This design was run with modified .lib files in place of the original ASAP7 PDK's. Gate delays, capacitances and power were changed (see the excerpt below), so these are not the results of the original ASAP7. The PDK's .lef, .gds and wire RC files are unchanged.

**src/rtl/main_fsm_pkg.sv**
```systemverilog
// Shared controller definitions: state codes, datapath mux select codes and opcode classes.
package main_fsm_pkg;

  localparam int STATE_BITS = 4;

  localparam logic [STATE_BITS-1:0] FETCH    = 4'd0;
  localparam logic [STATE_BITS-1:0] DECODE   = 4'd1;
  localparam logic [STATE_BITS-1:0] MEMADR   = 4'd2;
  localparam logic [STATE_BITS-1:0] MEMRD    = 4'd3;
  localparam logic [STATE_BITS-1:0] MEMWB    = 4'd4;
  localparam logic [STATE_BITS-1:0] MEMWR    = 4'd5;
  localparam logic [STATE_BITS-1:0] EXECUTER = 4'd6;
  localparam logic [STATE_BITS-1:0] EXECUTEI = 4'd7;
  localparam logic [STATE_BITS-1:0] ALUWB    = 4'd8;
  localparam logic [STATE_BITS-1:0] BRANCH   = 4'd9;
  localparam logic [STATE_BITS-1:0] UNKNOWN  = 4'd10;

  localparam logic [1:0] SRCB_REG  = 2'b00;
  localparam logic [1:0] SRCB_IMM  = 2'b01;
  localparam logic [1:0] SRCB_FOUR = 2'b10;

  localparam logic [1:0] RES_ALUOUT    = 2'b00;
  localparam logic [1:0] RES_DATA      = 2'b01;
  localparam logic [1:0] RES_ALURESULT = 2'b10;

  localparam logic [1:0] OP_DP  = 2'b00;
  localparam logic [1:0] OP_MEM = 2'b01;
  localparam logic [1:0] OP_B   = 2'b10;

endpackage

```
**src/rtl/main_fsm_flopr.sv**
```systemverilog
// Resettable register: asynchronous active-high reset to zero, loads d every rising clk.
module flopr #(
  parameter int WIDTH = 8
) (
  input  logic             clk,
  input  logic             reset,
  input  logic [WIDTH-1:0] d,
  output logic [WIDTH-1:0] q
);

  always_ff @(posedge clk or posedge reset) begin
    if (reset) q <= '0;
    else       q <= d;
  end

endmodule

```
**src/rtl/main_fsm.sv**
```systemverilog
// Moore main FSM of the multicycle ARM controller: sequences fetch/decode/execute/memory/writeback
// and drives the datapath selects plus the pre-CondEx write requests.
module main_fsm
  import main_fsm_pkg::*;
#(
  parameter int STATE_W = STATE_BITS
) (
  input  logic               clk,
  input  logic               reset,
  input  logic [1:0]         Op,
  input  logic [5:0]         Funct,
  output logic               IRWrite,
  output logic               AdrSrc,
  output logic               ALUSrcA,
  output logic [1:0]         ALUSrcB,
  output logic [1:0]         ResultSrc,
  output logic               NextPC,
  output logic               RegW,
  output logic               MemW,
  output logic               Branch,
  output logic               ALUOp,
  output logic [STATE_W-1:0] State
);

  logic [STATE_W-1:0] state;
  logic [STATE_W-1:0] next_state;

  // Only the I and L bits steer the sequence; the rest belong to the ALU decoder.
  logic funct_unused;
  assign funct_unused = ^Funct[4:1];

  // FETCH is code zero, so the flop's zero reset lands directly in FETCH.
  flopr #(.WIDTH(STATE_W)) state_reg (
    .clk   (clk),
    .reset (reset),
    .d     (next_state),
    .q     (state)
  );

  always_comb begin
    next_state = FETCH;
    case (state)
      FETCH:  next_state = DECODE;
      DECODE: begin
        case (Op)
          OP_DP:   next_state = Funct[5] ? EXECUTEI : EXECUTER;
          OP_MEM:  next_state = MEMADR;
          OP_B:    next_state = BRANCH;
          default: next_state = UNKNOWN;
        endcase
      end
      MEMADR:   next_state = Funct[0] ? MEMRD : MEMWR;
      MEMRD:    next_state = MEMWB;
      EXECUTER: next_state = ALUWB;
      EXECUTEI: next_state = ALUWB;
      default:  next_state = FETCH;
    endcase
  end

  // Spare codes fall through to the all-zero default, same as UNKNOWN.
  always_comb begin
    IRWrite   = 1'b0;
    AdrSrc    = 1'b0;
    ALUSrcA   = 1'b0;
    ALUSrcB   = SRCB_REG;
    ResultSrc = RES_ALUOUT;
    NextPC    = 1'b0;
    RegW      = 1'b0;
    MemW      = 1'b0;
    Branch    = 1'b0;
    ALUOp     = 1'b0;
    case (state)
      FETCH: begin
        IRWrite   = 1'b1;
        ALUSrcA   = 1'b1;
        ALUSrcB   = SRCB_FOUR;
        ResultSrc = RES_ALURESULT;
        NextPC    = 1'b1;
      end
      DECODE: begin
        ALUSrcA   = 1'b1;
        ALUSrcB   = SRCB_FOUR;
        ResultSrc = RES_ALURESULT;
      end
      MEMADR: ALUSrcB = SRCB_IMM;
      MEMRD:  AdrSrc  = 1'b1;
      MEMWB: begin
        ResultSrc = RES_DATA;
        RegW      = 1'b1;
      end
      MEMWR: begin
        AdrSrc = 1'b1;
        MemW   = 1'b1;
      end
      EXECUTER: ALUOp = 1'b1;
      EXECUTEI: begin
        ALUSrcB = SRCB_IMM;
        ALUOp   = 1'b1;
      end
      ALUWB: RegW = 1'b1;
      BRANCH: begin
        ALUSrcB   = SRCB_IMM;
        ResultSrc = RES_ALURESULT;
        Branch    = 1'b1;
      end
      default: ;
    endcase
  end

  assign State = state;

endmodule

```
**config.mk**
```make
export PLATFORM = asap7
export DESIGN_NAME = main_fsm
export DESIGN_NICKNAME = d
export VERILOG_FILES = /design/src/rtl/main_fsm_pkg.sv /design/src/rtl/main_fsm_flopr.sv /design/src/rtl/main_fsm.sv
export SDC_FILE = /design/constraint.sdc
export NUM_CORES = 1
export LEC_CHECK = 0
export ABC_AREA = 1
export BC_NLDM_LIB_FILES = /design/modified/asap7sc7p5t_AO_RVT_FF_nldm_211120.lib /design/modified/asap7sc7p5t_INVBUF_RVT_FF_nldm_220122.lib /design/modified/asap7sc7p5t_OA_RVT_FF_nldm_211120.lib /design/modified/asap7sc7p5t_SIMPLE_RVT_FF_nldm_211120.lib /design/modified/asap7sc7p5t_SEQ_RVT_FF_nldm_220123.lib
export BUFFER_PORTS_ARGS = -buffer_cell BUFx4_ASAP7_75t_R
export CELL_PAD_IN_SITES_DETAIL_PLACEMENT = 1
export CELL_PAD_IN_SITES_GLOBAL_PLACEMENT = 1
export CORE_MARGIN = 1
export CORE_UTILIZATION = 25
export CORNER = BC
export DETAILED_ROUTE_END_ITERATION = 8
export PLACE_DENSITY = 0.64
export RECOVER_POWER = 25
export REMOVE_ABC_BUFFERS = 1
export SLEW_MARGIN = 20
export SYNTH_ARGS = -nofsm -noshare
export SYNTH_HDL_FRONTEND = slang
export SYNTH_SLANG_ARGS = --single-unit
export TNS_END_PERCENT = 1
```
**constraint.sdc**
```tcl
# times in ps, capacitances in fF
create_clock -name clk -period 560 [get_ports clk]
set_input_delay 28 -clock clk [delete_from_list [all_inputs] [get_ports clk]]
set_output_delay 28 -clock clk [all_outputs]
set_load 2 [all_outputs]
```
**asap7_excerpts/config.mk**
```make
# Some lines of asap7/config.mk
# The design's config.mk overrides what is set with ?=.
export DONT_USE_CELLS          = *x1p*_ASAP7* *xp*_ASAP7*
export DONT_USE_CELLS          += SDF* ICG*
export IO_PLACER_H             ?= M4
export IO_PLACER_V             ?= M5
export MIN_ROUTING_LAYER       ?= M2
export MIN_CLK_ROUTING_LAYER   ?= M4
export MAX_ROUTING_LAYER       ?= M7
```
**asap7_excerpts/tech.lef**
```lef
# Some lines of asap7/lef/asap7_tech_1x_201209.lef
LAYER M1
  TYPE ROUTING ;
  DIRECTION VERTICAL ;
  PITCH 0.036 ;
  WIDTH 0.018 ;
END M1
LAYER M2
  TYPE ROUTING ;
  DIRECTION HORIZONTAL ;
  WIDTH 0.018 ;
  PITCH 0.045 0.036 ;
END M2
LAYER M3
  TYPE ROUTING ;
  DIRECTION VERTICAL ;
  PITCH 0.036 ;
  WIDTH 0.018 ;
END M3
LAYER M4
  TYPE ROUTING ;
  DIRECTION HORIZONTAL ;
  PITCH 0.048 ;
  WIDTH 0.024 ;
END M4
LAYER M5
  TYPE ROUTING ;
  DIRECTION VERTICAL ;
  PITCH 0.048 ;
  WIDTH 0.024 ;
END M5
LAYER M6
  TYPE ROUTING ;
  DIRECTION HORIZONTAL ;
  PITCH 0.064 ;
  WIDTH 0.032 ;
END M6
LAYER M7
  TYPE ROUTING ;
  DIRECTION VERTICAL ;
  PITCH 0.064 ;
  WIDTH 0.032 ;
  TYPE ROUTING ;
  DIRECTION VERTICAL ;
END M7
# Some lines of asap7/lef/asap7sc7p5t_28_R_1x_220121a.lef
SITE asap7sc7p5t
  CLASS CORE ;
  SIZE 0.054 BY 0.270 ;
END asap7sc7p5t
```
**asap7_excerpts/setRC.tcl**
```tcl
# Some lines of asap7/setRC.tcl
# kohm/um and fF/um, for estimates until the routed wires are extracted.
set_layer_rc -layer M2 -resistance 4.62311E-02 -capacitance 1.84542E-01
set_layer_rc -layer M3 -resistance 3.63251E-02 -capacitance 1.53955E-01
set_layer_rc -layer M4 -resistance 2.03083E-02 -capacitance 1.89434E-01
set_layer_rc -layer M5 -resistance 1.93005E-02 -capacitance 1.71593E-01
set_layer_rc -layer M6 -resistance 1.18619E-02 -capacitance 1.76146E-01
set_layer_rc -layer M7 -resistance 1.25311E-02 -capacitance 1.47030E-01
set_wire_rc -signal -resistance 3.23151E-02 -capacitance 1.73323E-01
set_wire_rc -clock -resistance 5.13971E-02 -capacitance 1.44549E-01
```
**asap7_excerpts/modified/cells.lib**
```liberty
/* modified .lib: these are not the original PDK's values */
/* An excerpt, not the whole library; the values are the modified ones that the flow read. Cells:
   for some kinds of gate, the type with the most total area after synthesis of run 1. It also
   covers part of the worst setup path after synthesis of run 1. Some of that path's arcs have their
   delay table, with only the index points near the path's slews and loads. Where several tables fit
   an arc's edges, the slowest sets its delay; tables that set no delay on this path are left out.
   Further tables are examples, with their first few index points only. Units and nominal
   conditions, the same in each file, are given once. Other cells, attributes and tables are
   omitted. */
/* /design/modified/asap7sc7p5t_AO_RVT_FF_nldm_211120.lib (modified) */
library (asap7sc7p5t_AO_RVT_FF_nldm_211120) {
  delay_model : table_lookup;
  capacitive_load_unit (1,ff);
  leakage_power_unit : "1pW";
  time_unit : "1ps";
  voltage_unit : "1V";
  input_threshold_pct_fall : 50;
  input_threshold_pct_rise : 50;
  nom_voltage : 0.77;
  output_threshold_pct_fall : 50;
  output_threshold_pct_rise : 50;
  slew_lower_threshold_pct_fall : 10;
  slew_lower_threshold_pct_rise : 10;
  slew_upper_threshold_pct_fall : 90;
  slew_upper_threshold_pct_rise : 90;
  lu_table_template (delay_template_7x7_x1) {
    variable_1 : input_net_transition;
    variable_2 : total_output_net_capacitance;
  }
  cell (AO21x1_ASAP7_75t_R) {
    area : 0.08748;
    leakage_power () {
      value : 77.0942;
    }
    pin (Y) {
      direction : output;
      function : "(A1 * A2) + (B)";
      timing () {
        related_pin : "A1";
        timing_sense : positive_unate;
        timing_type : combinational;
        cell_rise (delay_template_7x7_x1) {
          index_1 ("5, 10");
          index_2 ("0.72, 1.44, 2.88");
          values ( \
            "21.5346, 25.5073, 32.623", \
            "23.068, 27.0471, 34.1534" \
          );
        }
      }
    }
    pin (A1) {
      direction : input;
      capacitance : 0.626208;
    }
    pin (A2) {
      direction : input;
      capacitance : 0.640515;
    }
    pin (B) {
      direction : input;
      capacitance : 0.640808;
    }
  }
}
/* /design/modified/asap7sc7p5t_INVBUF_RVT_FF_nldm_220122.lib (modified) */
library (asap7sc7p5t_INVBUF_RVT_FF_nldm_211120) {
  lu_table_template (delay_template_7x7_x1) {
    variable_1 : input_net_transition;
    variable_2 : total_output_net_capacitance;
  }
  cell (BUFx2_ASAP7_75t_R) {
    area : 0.0729;
    leakage_power () {
      value : 144.384;
    }
    pin (Y) {
      direction : output;
      function : "A";
      timing () {
        related_pin : "A";
        timing_sense : positive_unate;
        timing_type : combinational;
        cell_rise (delay_template_7x7_x1) {
          index_1 ("5, 10");
          index_2 ("1.44, 2.88");
          values ( \
            "13.8596, 16.3575", \
            "15.525, 18.0165" \
          );
        }
      }
    }
    pin (A) {
      direction : input;
      capacitance : 0.502027;
    }
  }
  cell (INVx1_ASAP7_75t_R) {
    area : 0.04374;
    leakage_power () {
      value : 34.247;
    }
    pin (Y) {
      direction : output;
      function : "!A";
    }
    pin (A) {
      direction : input;
      capacitance : 0.786273;
    }
  }
  cell (INVx6_ASAP7_75t_R) {
    area : 0.11664;
    pin (Y) {
      direction : output;
      function : "!A";
      timing () {
        related_pin : "A";
        timing_sense : negative_unate;
        timing_type : combinational;
        cell_fall (delay_template_7x7_x1) {
          index_1 ("80, 160");
          index_2 ("5.76, 11.52");
          values ( \
            "24.3646, 35.702", \
            "29.7125, 44.7966" \
          );
        }
      }
    }
    pin (A) {
      direction : input;
      capacitance : 4.44651;
    }
  }
}
/* /design/modified/asap7sc7p5t_OA_RVT_FF_nldm_211120.lib (modified) */
library (asap7sc7p5t_OA_RVT_FF_nldm_211120) {
  lu_table_template (delay_template_7x7_x1) {
    variable_1 : input_net_transition;
    variable_2 : total_output_net_capacitance;
  }
  power_lut_template (power_template_7x7_x1) {
    variable_1 : input_transition_time;
    variable_2 : total_output_net_capacitance;
  }
  cell (OAI21x1_ASAP7_75t_R) {
    area : 0.11664;
    pin (Y) {
      direction : output;
      function : "(!A1 * !A2) + (!B)";
      timing () {
        related_pin : "B";
        timing_sense : negative_unate;
        timing_type : combinational;
        when : "(!A1 * A2)";
        cell_fall (delay_template_7x7_x1) {
          index_1 ("10, 20, 40");
          index_2 ("1.44, 2.88");
          values ( \
            "10.1166, 13.2815", \
            "12.678, 16.4521", \
            "15.9908, 20.9057" \
          );
        }
      }
    }
    pin (A1) {
      direction : input;
      capacitance : 1.23921;
    }
    pin (A2) {
      direction : input;
      capacitance : 1.07892;
    }
    pin (B) {
      direction : input;
      capacitance : 1.37889;
    }
  }
  cell (OAI22x1_ASAP7_75t_R) {
    area : 0.1458;
    leakage_power () {
      value : 128.483;
    }
    pin (Y) {
      direction : output;
      function : "(!A1 * !A2) + (!B1 * !B2)";
      internal_power () {
        related_pin : "B2";
        when : "(!A1 * A2 * !B1)";
        rise_power (power_template_7x7_x1) {
          index_1 ("5, 10, 20");
          index_2 ("0.72, 1.44, 2.88");
          values ( \
            "0.539378, 0.54081, 0.544247", \
            "0.530136, 0.530578, 0.536615", \
            "0.528468, 0.52954, 0.52714" \
          );
        }
      }
    }
    pin (A1) {
      direction : input;
      capacitance : 1.19764;
    }
    pin (A2) {
      direction : input;
      capacitance : 1.33519;
    }
    pin (B1) {
      direction : input;
      capacitance : 1.10439;
    }
    pin (B2) {
      direction : input;
      capacitance : 1.24926;
    }
  }
}
/* /design/modified/asap7sc7p5t_SIMPLE_RVT_FF_nldm_211120.lib (modified) */
library (asap7sc7p5t_SIMPLE_RVT_FF_nldm_250407) {
  lu_table_template (delay_template_7x7) {
    variable_1 : input_net_transition;
    variable_2 : total_output_net_capacitance;
  }
  power_lut_template (power_template_7x7) {
    variable_1 : input_transition_time;
    variable_2 : total_output_net_capacitance;
  }
  cell (AND2x2_ASAP7_75t_R) {
    area : 0.08748;
    cell_leakage_power : 127.031;
    leakage_power () {
      value : 127.031;
    }
    pin (Y) {
      direction : output;
      function : "(A * B)";
      internal_power () {
        related_pin : "B";
        rise_power (power_template_7x7) {
          index_1 ("5, 10");
          index_2 ("1.44, 2.88");
          values ( \
            "0.88931, 0.919007", \
            "0.875863, 0.901821" \
          );
        }
      }
    }
    pin (A) {
      direction : input;
      capacitance : 0.537251;
    }
    pin (B) {
      direction : input;
      capacitance : 0.54816;
    }
  }
  cell (AND2x4_ASAP7_75t_R) {
    area : 0.1458;
    pin (Y) {
      direction : output;
      function : "(A * B)";
      timing () {
        related_pin : "A";
        timing_sense : positive_unate;
        timing_type : combinational;
        cell_fall (delay_template_7x7) {
          index_1 ("10, 20, 40");
          index_2 ("2.88, 5.76");
          values ( \
            "17.7271, 20.2042", \
            "21.3938, 23.8689", \
            "27.0675, 29.6559" \
          );
        }
      }
    }
    pin (A) {
      direction : input;
      capacitance : 1.07188;
    }
    pin (B) {
      direction : input;
      capacitance : 1.03293;
    }
  }
  cell (NAND2x2_ASAP7_75t_R) {
    area : 0.1458;
    cell_leakage_power : 159.191;
    leakage_power () {
      value : 159.191;
    }
    pin (Y) {
      direction : output;
      function : "(!A) + (!B)";
      timing () {
        related_pin : "A";
        timing_sense : negative_unate;
        timing_type : combinational;
        cell_rise (delay_template_7x7) {
          index_1 ("5, 10");
          index_2 ("1.44, 2.88, 5.76");
          values ( \
            "14.2491, 17.9818, 25.2272", \
            "17.2949, 21.0502, 28.3418" \
          );
        }
      }
    }
    pin (A) {
      direction : input;
      capacitance : 2.28801;
    }
    pin (B) {
      direction : input;
      capacitance : 2.42172;
    }
  }
  cell (NOR2x1_ASAP7_75t_R) {
    area : 0.08748;
    cell_leakage_power : 50.9189;
    leakage_power () {
      value : 50.9189;
    }
    pin (Y) {
      direction : output;
      function : "(!A * !B)";
    }
    pin (A) {
      direction : input;
      capacitance : 0.871552;
    }
    pin (B) {
      direction : input;
      capacitance : 0.883352;
    }
  }
  cell (NOR2x2_ASAP7_75t_R) {
    area : 0.1458;
    pin (Y) {
      direction : output;
      function : "(!A * !B)";
      timing () {
        related_pin : "B";
        timing_sense : negative_unate;
        timing_type : combinational;
        cell_rise (delay_template_7x7) {
          index_1 ("5, 10, 20");
          index_2 ("1.44, 2.88");
          values ( \
            "11.0232, 14.6058", \
            "13.5394, 17.3389", \
            "16.7561, 21.789" \
          );
        }
      }
    }
    pin (A) {
      direction : input;
      capacitance : 1.68665;
    }
    pin (B) {
      direction : input;
      capacitance : 1.78126;
    }
  }
  cell (TIEHIx1_ASAP7_75t_R) {
    area : 0.04374;
    cell_leakage_power : 1.24538;
    leakage_power () {
      value : 1.24538;
    }
    pin (H) {
      direction : output;
      function : "1";
    }
  }
}
/* /design/modified/asap7sc7p5t_SEQ_RVT_FF_nldm_220123.lib (modified) */
library (asap7sc7p5t_SEQ_RVT_FF_nldm_220123) {
  lu_table_template (delay_template_7x7) {
    variable_1 : input_net_transition;
    variable_2 : total_output_net_capacitance;
  }
  power_lut_template (passive_power_template_7x1) {
    variable_1 : input_transition_time;
  }
  cell (DFFASRHQNx1_ASAP7_75t_R) {
    area : 0.37908;
    leakage_power () {
      value : 339.394;
    }
    pin (QN) {
      direction : output;
      function : "IQN";
      timing () {
        related_pin : "CLK";
        timing_sense : non_unate;
        timing_type : rising_edge;
        cell_rise (delay_template_7x7) {
          index_1 ("5, 10, 20");
          index_2 ("5.76, 11.52, 23.04");
          values ( \
            "99.0906, 128.23, 182.717", \
            "101.792, 130.997, 185.367", \
            "106.59, 135.784, 190.155" \
          );
        }
      }
    }
    pin (CLK) {
      direction : input;
      capacitance : 0.553467;
      internal_power () {
        when : "(!D * !RESETN * !SETN * !QN)";
        rise_power (passive_power_template_7x1) {
          index_1 ("5, 10");
          values ( \
            "0.48837, 0.481304" \
          );
        }
      }
    }
    pin (D) {
      direction : input;
      capacitance : 0.685772;
    }
    pin (RESETN) {
      direction : input;
      capacitance : 0.8832;
    }
    pin (SETN) {
      direction : input;
      capacitance : 1.28091;
    }
    ff (IQN,IQNN) {
      clear : "!SETN";
      clocked_on : "CLK";
      next_state : "!D";
      preset : "!RESETN";
    }
  }
}
```
The following results are with the modified .lib, not the original.
======== The excerpt's cells in the synthesized netlist of run 1 ========
cells by type
  cell type                     number  area of all instances (sq um)
  DFFASRHQNx1                   4       1.516
  AND2x2                        8       0.700
  AND2x4                        2       0.292
  OAI22x1                       2       0.292
  AO21x1                        3       0.262
  OAI21x1                       2       0.233
  INVx1                         5       0.219
  NOR2x1                        2       0.175
  BUFx2                         2       0.146
  NAND2x2                       1       0.146
  NOR2x2                        1       0.146
  INVx6                         1       0.117
  TIEHIx1                       1       0.044
  types not in the excerpt (7)  12      1.108
  all cells                     46      5.395

======== Worst setup path after synthesis of run 1, arc by arc ========
Ideal clock, no wire load.
start of the path
  path type ............................... register to output
  launch clock arrival .................... 0.0 ps
arcs
  cell type    arc        edge in and out  input slew (ps)  fanout  output load (fF)  arc delay (ps)  output arrival (ps)
  DFFASRHQNx1  CLK to QN  rise to rise     0.0              7       8.12              108.3           108.3
  INVx6        A to Y     rise to fall     101.2            3       4.28              22.6            130.9
  AND2x4       A to Y     fall to fall     35.4             5       5.28              27.9            158.8
  AND2x4       A to Y     fall to fall     13.3             2       3.78              19.7            178.5
  NOR2x2       B to Y     fall to rise     9.2              1       1.38              13.0            191.5
  OAI21x1      B to Y     rise to fall     15.7             1       2.00              12.9            204.5
end of the path
  arrival ................................. 204.5 ps
  data required time ...................... 532.0 ps
  slack ................................... 327.5 ps

The following results are with the modified .lib, not the original.
==> results of run 1 <==
## how the worst min path moves through the flow
stage                     startpoint                  endpoint  slack, ps
after CTS                      reset  state_reg.q[1]$_DFF_PP0_          4
after global placement         reset  state_reg.q[0]$_DFF_PP0_         30
after floorplan                reset  state_reg.q[0]$_DFF_PP0_         11
final                          reset  state_reg.q[1]$_DFF_PP0_          4
after detailed placement       reset  state_reg.q[1]$_DFF_PP0_         31
after global routing           reset  state_reg.q[2]$_DFF_PP0_          4
## Yosys cell counts (all sizes together)
cell | n | area, um2
TIEHI | 1 | 0.0437
DFFASRHQN | 4 | 1.52
OA211 | 1 | 0.117
BUF | 2 | 0.146
OAI22 | 2 | 0.292
NAND2 | 2 | 0.233
NOR2 | 3 | 0.321
INV | 10 | 0.583
AO21 | 3 | 0.262
OA21 | 1 | 0.102
AND2 | 10 | 0.991
OAI21 | 2 | 0.233
AND3 | 5 | 0.554
## area by class of cell
class | count | area [um2]
clock buffers | 3 | 0.219
fillers | 151 | 11.2
tie cells | 4 | 0.175
repair buffers | 21 | 2.14
well taps | 32 | 0.933
inverters | 10 | 0.583
flip-flops and latches | 4 | 1.52
multi-input cells | 29 | 3.11
## worst max-delay path, stage by stage (launching register included)
cell,delay [ps]
DFFASRHQNx1,117
INVx6,21
AND2x4,28
AND2x4,19
NOR2x2,13
OAI21x1,9
BUFx4,23
## cell families (layout without fill, tap and decap cells)
group                  after synthesis  in the layout  synth area share
DFF                                  4              4             0.281
buffers and inverters               12             34             0.135
and+or+nand+nor                     20             20             0.389
other                                1              4           0.00811
AOI/OAI and AO/OA                    9              9             0.186
## power by group through the flow
stage	clock network, mW	registers (mW)	logic [mW]
after floorplan	0	0.0352	0.0773
final	0.0164	0.0362	0.144
after global routing	0.0169	0.0369	0.149
after CTS	0.0165	0.0364	0.146
after detailed placement	0	0.0366	0.146
after global placement	0	0.0365	0.146
## per-layer routing
| layer | global-route usage | vias up | wire [um] |
|---|---|---|---|
| M7 | 0 | - | 0 |
| M6 | 0 | 0 | 0 |
| M5 | 0.0120 | 0 | 4 |
| M4 | 0.0235 | 5 | 15 |
| M3 | 0.0698 | 24 | 50 |
| M2 | 0.0623 | 207 | 41 |
| M1 | - | 188 | - |
==> results by group, run 1 <==
Timing
  • Final setup violation count: 0
  • Hold WS: 3.84 ps
  • Worst slew pin tran: 116 ps
  • Final hold violations: 0
  • Fin crit period: roughly 290 ps
  • Relative slew slack: 0.637
  • Fin crit share: 0.512
  • Peak Freq: 3490 MHz
  • Setup TNS: 0 ps
  • Worst clock skew: 0.744 ps
  • Slew Limit Fails: 0
  • Final worst setup slack: ~270 ps
  • RSZ-0062 raised after global routing: no

Clock network
  • # resized after CTS: 0
  • Postcts setup bufs: 0
  • Root Driver: BUFx2
  • Clock latency on the worst-skew pair: 26 ps
  • CTS tree: built
  • Clk slew on worst S/H paths: 7 ps
  • Htree depth: 1
  • CTS Hold Bufs: 0
  • Clock buffer depth: 2
  • Inserted Clock Buffers: 3
  • Total clock sinks: 4

Critical path
  • Critical path capture point type: primary output
  • Crit start category: flip-flop
  • Reg2reg start: state_reg.q[0]$_DFF_PP0_
  • Arr. time, crit path: approximately 260 ps
  • R2R depth: 4
  • Kind of critical path: reg2out
  • Crit path to: ALUSrcB[0]
  • R2R setup slack: ~330 ps
  • Critical path required time: 532 ps
  • Reg2reg end: state_reg.q[1]$_DFF_PP0_
  • Worst setup path startpoint: state_reg.q[0]$_DFF_PP0_
  • CP Max Fanout: 7

Power and ir drop
  • Pint: 135 uW
  • Worst VDD drop: 4200 uV
  • Clk pwr share: 0.084
  • Total Power: 197 uW
  • Seq pwr share: 0.184
  • Switching share of power: 0.313
  • PD cells: ~23000 nW/um2
  • Combinational power share: 0.733
  • P_leak: 7.46 nW
  • NetSw: 61.5 uW

Synthesis
  • Post-Synthesis Cells: 46
  • #FFs+latches synth: 4
  • Distinct cells, synth: 20
  • Avg Inst Size Synth: around 0.12 um2
  • Sequential share of the synthesized area: 0.281
  • Mapped cell area: about 5.4 um2
  • Synthesis Warnings: 1

Layout
  • Most frequent cells in the layout: 21 x BUFx4, 8 x AND2x2, 5 x INVx1
  • Diode count: 0
  • Reg with most FFs: state_reg.q
  • Commonest non-fill, non-tap cell in the layout: BUFx4
  • Final Core Density: 0.438
  • Fraction of layout cells with a size suffix above 1: 0.620
  • Max reg flops: 4
  • Post-Layout Cell Count: 103
  • Biggest regs: state_reg.q (4)
  • # nets final: 83
  • Final instance area: 8.68 um2
  • Syn-to-layout area delta: 60.8%

Global routing
  • Largest net degree at the start of global routing: 8
  • Vias in the first global route: ~480
  • GRT Util Overall: 0.0342
  • First-pass GRT wire length: 192 um
  • Overflow after GRT: 0

Place
  • Placed cell count: 100
  • PortBufs: 21
  • Final Wtd Congestion: 0.457
  • HPWL Detailed: approximately 110 um
  • Setup WS pre-CTS: 303 ps
  • DP Area: 8.46 um2

Worst hold path
  • Worst min path class: in2async

Run status
  • Status: finished clean

Floorplan
  • I/O pins: 26
  • Die height: roughly 6.6 um
  • Core area: 19.8 um2
  • Die area: 44.2 um2
  • Die width: 6.65 um
  • # rows: 16
  • Starting Density: 0.272

Drt
  • Drt via density: 4.12
  • Mean routed wirelength per cell: 1.08 um
  • DR pass1 iterations: 2
  • Starting DRC count in detailed routing: 13
  • Post-route ant nets: 0
  • Routed wire length: around 110 um
  • Via count: 424
  • DRC violations left: 0

Job
  • Max-cap violations: 0
Note: power is estimated with default switching activity, not from simulation.
==> run 2: changes to the inputs <==
- PLACE_DENSITY: 0.64 -> 0.66
- clock period: 560 -> 250 ps (I/O delays scaled with it)
The following results are with the modified .lib, not the original.
==> run 2 against run 1 <==
Against the previous run: critical path depth did not move; clock power rose by 130%; via count rose by 7.3%; worst setup slack got worse by 260 ps; sequential power rose by 64%; clock-buffer cell count did not move; global-route usage rose by 0.27 points; final cell count rose by 4.9%; total power rose by 130%; critical endpoint unchanged; highest routed layer unchanged; non-clock buffer count rose by 5; core utilization rose by 2.1 points.
==> results by group, run 2 (synthesis gave the netlist of run 1 again) <==
Run status
  • Status: finished clean

Layout
  • Fillcell total: 146 (-3.3%)
  • Post-Layout Cell Count: 108 (+4.9%)
  • Final Core Density: 0.458 (+0.0206)
  • Reg with most FFs: state_reg.q
  • Fraction of layout cells with a size suffix above 1: 0.645 (+0.0250)
  • # nets final: 88 (+6.0%)
  • Most frequent cells in the layout: 21 x BUFx4, 8 x AND2x2, 5 x INVx1, 5 x BUFx2
  • Max reg flops: 4 (unchanged)
  • Diode count: 0 (unchanged)
  • Biggest regs: state_reg.q (4)
  • Commonest non-fill, non-tap cell in the layout: BUFx4
  • Syn-to-layout area delta: 68.4%

Global routing
  • GRT Util Overall: 0.0369 (+0.00272)
  • Overflow after GRT: 0 (unchanged)
  • First-pass GRT wire length: 204 um (+6.3%)
  • Vias in the first global route: 509 (+5.4%)
  • Largest net degree at the start of global routing: 8 (unchanged)

Power and ir drop
  • Combinational power share: 0.790 (+0.057)
  • Worst VDD drop: 11000 uV (+160%)
  • Switching share of power: 0.306 (-0.00691)
  • P_leak: 8.12 nW (+8.8%)
  • NetSw: 140 uW (+130%)
  • Seq pwr share: 0.130 (-0.054)
  • Pint: 319 uW (+140%)
  • PD cells: 50500 nW/um2 (+120%)
  • Clk pwr share: 0.080 (-0.004)

Critical path
  • Critical path capture point type: primary output
  • Cell mode on critical path: AND2x2
  • Largest stage delay on the critical path: 88 ps (-29 ps)
  • Crit start category: flip-flop
  • Cell Chain, Critical Path: INVx3 -> AND2x2 -> AND2x2 -> NOR2x2 -> OAI21x1 -> BUFx4
  • CP Max Fanout: 5 (-2)
  • Kind of critical path: reg2out
  • Slowest CP cell: DFFASRHQNx1
  • Cell family with most CP delay: flip-flops
  • Buf/Inv on CP: 2 (unchanged)
  • Critical path required time: 238 ps (-295 ps)
  • Arr. time, crit path: 228 ps (-31 ps)

Floorplan
  • Die height: 6.65 um (unchanged)
  • Die area: 44.2 um2 (unchanged)
  • Die width: 6.65 um (unchanged)
  • Core area: 19.8 um2 (unchanged)
  • Starting Density: 0.272 (unchanged)
  • # rows: 16 (unchanged)
  • I/O pins: 26 (unchanged)

Drt
  • Via count: 455 (+7.3%)
  • Mean routed wirelength per cell: 1.05 um (-2.9%)
  • DR pass1 iterations: 2 (unchanged)
  • Starting DRC count in detailed routing: 7 (-6)
  • Routed wire length: 113 um (+1.8%)
  • DRC violations left: 0 (unchanged)
  • Drt via density: 4.21 (+2.3%)
  • Post-route ant nets: 0 (unchanged)

Timing
  • Fin crit share: 0.961
  • Fin crit period: 240 ps
  • Peak Freq: 4160 MHz
  • Relative slew slack: 0.823 (+0.186)
  • Setup TNS: 0 ps (unchanged)
  • Final hold violations: 0 (unchanged)
  • Hold WS: 1.56 ps (-2.28 ps)
  • Worst slew pin tran: 56.7 ps (-59.6 ps)
  • Slew Limit Fails: 0 (unchanged)
  • RSZ-0062 raised after global routing: no
  • Worst clock skew: 0.856 ps (+0.111 ps)
  • Final setup violation count: 0 (unchanged)

Clock network
  • Total clock sinks: 4 (unchanged)
  • Clock buffer depth: 2 (unchanged)
  • Root Driver: BUFx2
  • Htree depth: 1 (unchanged)
  • CTS tree: built
  • Clk slew on worst S/H paths: 8 ps (about the same)
  • Clock latency on the worst-skew pair: 26 ps (about the same)
  • Inserted Clock Buffers: 3 (unchanged)
  • # resized after CTS: 0 (unchanged)

Worst hold path
  • Worst min path class: in2async

Place
  • HPWL Detailed: 99.1 um (-6.0%)
  • Final Wtd Congestion: 0.457 (about the same)
  • Placed cell count: 103 (+3.0%)
  • PortBufs: 21 (unchanged)

Job
  • Max-cap violations: 0 (unchanged)
[run 2: cell count changes in the layout (fill, tap and decap cells not counted)]
cell   before  now
BUFx2       3    5
BUFx3       0    3
[run 2: worst min-delay path: stages]
cell and delay [ps]:
BUFx2 12, BUFx4 18, INVx1 24
[run 2: power by group through the flow]
stage / clock network, mW / logic [mW] / registers [mW]
2_1_floorplan: 0 / 0.173 / 0.0788
3_3_place_gp: 0 / 0.362 / 0.0609
3_5_place_dp: 0 / 0.362 / 0.0612
4_1_cts: 0.0373 / 0.369 / 0.0597
5_1_grt: 0.0382 / 0.376 / 0.0601
6_report: 0.0369 / 0.363 / 0.0595
[run 2: path summary, 6_finish.rpt]
| check | startpoint | endpoint | slack [ps] | cells past startpoint |
|---|---|---|---|---|
| setup / recovery | state_reg.q[2]$_DFF_PP0_ | ALUSrcB[0] | 10 | 6 |
| hold / removal | reset | state_reg.q[0]$_DFF_PP0_ | 2 | 3 |
| setup reg to reg | state_reg.q[2]$_DFF_PP0_ | state_reg.q[1]$_DFF_PP0_ | 53 | 3 |
| hold reg to reg | state_reg.q[0]$_DFF_PP0_ | state_reg.q[2]$_DFF_PP0_ | 96 | 3 |
| max in group asynchronous | reset | state_reg.q[1]$_DFF_PP0_ | 234 | 3 |
| min in group clk | Funct[0] | state_reg.q[2]$_DFF_PP0_ | 7 | 3 |
[run 2: cell type report]
type                            count  area, um2  area share
Inverter                           10      0.583      0.0642
Clock buffer                        3      0.219      0.0241
Tie cell                            4      0.175      0.0193
Timing Repair Buffer               26       2.55       0.281
Sequential cell                     4       1.52       0.167
Tap cell                           32      0.933       0.103
Multi-Input combinational cell     29       3.11       0.342
[run 2: timing repair]
item                                    4_1_cts  5_1_grt
hold endpoints to repair                      4        0
hold buffers                                  1        0
endpoints found under the setup margin        1        0
setup buffers                                 1        0
[run 2: through the flow]
| step | setup WS (ps) | cell area [um2] | power [mW] |
|---|---|---|---|
| floorplan | 30.4 | 5.38 | 0.252 |
| global placement | 29.2 | 8.72 | 0.423 |
| detailed placement | 29.0 | 8.72 | 0.424 |
| CTS | 9.04 | 9.10 | 0.466 |
| global route | 0.563 | 9.08 | 0.474 |
| finish | 9.72 | 9.08 | 0.459 |
[run 2: layer usage]
layer | up-vias | wire length, um | global-route usage
M1 | 198 | - | -
M2 | 226 | 37 | 0.0649
M3 | 22 | 54 | 0.0728
M4 | 9 | 13 | 0.0216
M5 | 0 | 7 | 0.0231
M6 | 0 | 0 | 0
M7 | - | 0 | 0
==> run 3: changes to the inputs <==
- REMOVE_ABC_BUFFERS: 1 -> not set
The following results are with the modified .lib, not the original.
==> run 3 against run 2 <==
Against the previous run: critical path depth decreased by 2; via count is 0.22% lower; critical endpoint unchanged; largest cell class unchanged; worst setup slack lost 1.8 ps; cell area grew 0.96%; core utilization grew 0.44 points; total power is 1.3% higher; flip-flop and latch count stayed put.
==> results by group, run 3 (synthesis gave the netlist of run 1 again) <==
Floorplan
  • # rows: 16 (unchanged)
  • Die width: 6.65 um (unchanged)
  • Core area: 19.8 um2 (unchanged)
  • Starting Density: 0.272 (unchanged)
  • Die area: 44.2 um2 (unchanged)
  • Die height: 6.65 um (unchanged)
  • I/O pins: 26 (unchanged)

Layout
  • Diode count: 0 (unchanged)
  • Most frequent cells in the layout: 21 x BUFx4, 8 x AND2x2, 5 x INVx1, 5 x BUFx2
  • Final Core Density: 0.463 (+0.00441)
  • Biggest regs: state_reg.q (4)
  • Fraction of layout cells with a size suffix above 1: 0.649 (+0.00461)
  • # nets final: 89 (+1.1%)
  • Reg with most FFs: state_reg.q
  • Commonest non-fill, non-tap cell in the layout: BUFx4
  • Max reg flops: 4 (unchanged)
  • Fillcell total: 147 (+0.68%)
  • Syn-to-layout area delta: 70.0%

Drt
  • M4 WL post-DR: 15 um (+15%)
  • Routed M3 length: 52 um (-3.7%)
  • Routed wire length: 116 um (+2.7%)
  • Post-route ant nets: 0 (unchanged)
  • DRC violations left: 0 (unchanged)
  • DR pass1 iterations: 2 (unchanged)
  • Mean routed wirelength per cell: 1.06 um (+1.7%)
  • Drt via density: 4.17 (-1.1%)
  • Via count: 454 (-0.22%)
  • Starting DRC count in detailed routing: 3 (-4)
  • M2 Wirelength: 41 um (+11%)

Clock network
  • Root Driver: BUFx2
  • Inserted Clock Buffers: 3 (unchanged)
  • Clock latency on the worst-skew pair: 26 ps (about the same)
  • Clk slew on worst S/H paths: 8 ps (about the same)
  • # resized after CTS: 0 (unchanged)
  • CTS tree: built
  • Htree depth: 1 (unchanged)
  • Total clock sinks: 4 (unchanged)
  • Clock buffer depth: 2 (unchanged)

Place
  • PortBufs: 21 (unchanged)
  • Final Wtd Congestion: 0.460 (+0.63%)
  • Setup WS pre-CTS: 20.0 ps (-8.91 ps)
  • HPWL Detailed: 103 um (+4.0%)

Timing
  • Fin crit share: 0.968 (+0.00723)
  • Worst slew pin tran: 68.8 ps (+12.2 ps)
  • Relative slew slack: 0.785 (-0.0380)
  • Final worst setup slack: 7.91 ps (-1.81 ps)
  • Fin crit period: 242 ps (+1.81 ps)
  • Final setup violation count: 0 (unchanged)
  • Hold WS: 1.23 ps (-0.327 ps)
  • RSZ-0062 raised after global routing: no
  • Slew Limit Fails: 0 (unchanged)
  • Final hold violations: 0 (unchanged)
  • Peak Freq: 4130 MHz (-0.75%)
  • Setup TNS: 0 ps (unchanged)
  • Worst clock skew: 0.793 ps (-0.0629 ps)

Critical path
  • Worst setup path startpoint: state_reg.q[3]$_DFF_PP0_
  • Critical path capture point type: primary output
  • Kind of critical path: reg2out
  • CP Max Fanout: 5 (unchanged)
  • Crit path to: ALUSrcB[0]
  • Reg2reg start: state_reg.q[3]$_DFF_PP0_
  • Crit start category: flip-flop
  • R2R depth: 3 (unchanged)
  • Critical path required time: 238 ps (about the same)
  • Reg2reg end: state_reg.q[0]$_DFF_PP0_
  • Arr. time, crit path: 230 ps (+2 ps)
  • Largest stage delay on the critical path: 94 ps (+6 ps)
  • Slowest CP cell: DFFASRHQNx1
  • Cell Chain, Critical Path: AND2x2 -> NAND2x1 -> OAI21x1 -> BUFx4
  • R2R setup slack: 51 ps (-3 ps)

Global routing
  • First-pass GRT wire length: 188 um (-7.8%)
  • Vias in the first global route: 495 (-2.8%)
  • Overflow after GRT: 0 (unchanged)
  • Largest net degree at the start of global routing: 8 (unchanged)
  • GRT Util Overall: 0.0342 (-0.00274)

Power and ir drop
  • PD cells: 50700 nW/um2 (+0.34%)
  • Worst VDD drop: 15600 uV (+42%)
  • P_leak: 8.31 nW (+2.4%)

Worst hold path
  • Worst min path class: in2async

Run status
  • Status: finished clean

Job
  • Max-cap violations: 0 (unchanged)
-- run 3: repair_timing --
action | 4_1_cts | 5_1_grt
setup endpoints to repair | 2 | 2
cloned | 0 | 0
setup buffers | 3 | 1
hold buffers | 1 | 0
endpoints found under the hold margin | 4 | 0
-- run 3: worst min path at each step --
stage                                          end  depth (start not counted)
after global routing      state_reg.q[0]$_DFF_PP0_                          3
after detailed placement  state_reg.q[2]$_DFF_PP0_                          2
final                     state_reg.q[0]$_DFF_PP0_                          3
after CTS                 state_reg.q[1]$_DFF_PP0_                          3
after global placement    state_reg.q[2]$_DFF_PP0_                          2
after floorplan           state_reg.q[0]$_DFF_PP0_                          1
-- run 3: final cells by class --
type,count,area (um2),area share
Multi-Input combinational cell,29,3.11,0.339
Timing Repair Buffer,27,2.64,0.288
Clock buffer,3,0.219,0.0238
Tie cell,4,0.175,0.0191
Inverter,10,0.583,0.0636
Sequential cell,4,1.52,0.165
Tap cell,32,0.933,0.102
-- run 3: where the power goes --
| group | leakage, nW | switching (mW) | internal (mW) |
|---|---|---|---|
| clock network | 0.217 | 0.00887 | 0.0282 |
| registers | 0.786 | 0.00823 | 0.0550 |
| logic | 7.30 | 0.124 | 0.241 |
| total | 8.31 | 0.141 | 0.324 |
-- run 3: metal layers --
layer / up-vias / global-route usage / part of all wire
M7: - / 0 / 0
M6: 0 / 0 / 0
M5: 0 / 0.0201 / 0.052
M4: 6 / 0.0206 / 0.13
M3: 24 / 0.0676 / 0.45
M2: 224 / 0.0604 / 0.35
M1: 200 / - / -
-- run 3: worst max-delay path, delay by kind of cell (launching register included) --
family          cells  cell delay (ps)
compound gates      1               11
buf+inv             1               23
flops               1               94
simple gates        2               74
-- run 3: through the flow --
stage               cells  total power, mW  area (um2)
finish                109            0.465        9.17
global route          109            0.480        9.17
CTS                   108            0.464        9.10
detailed placement    101            0.412        8.54
global placement      101            0.412        8.54
floorplan              49            0.266        5.53
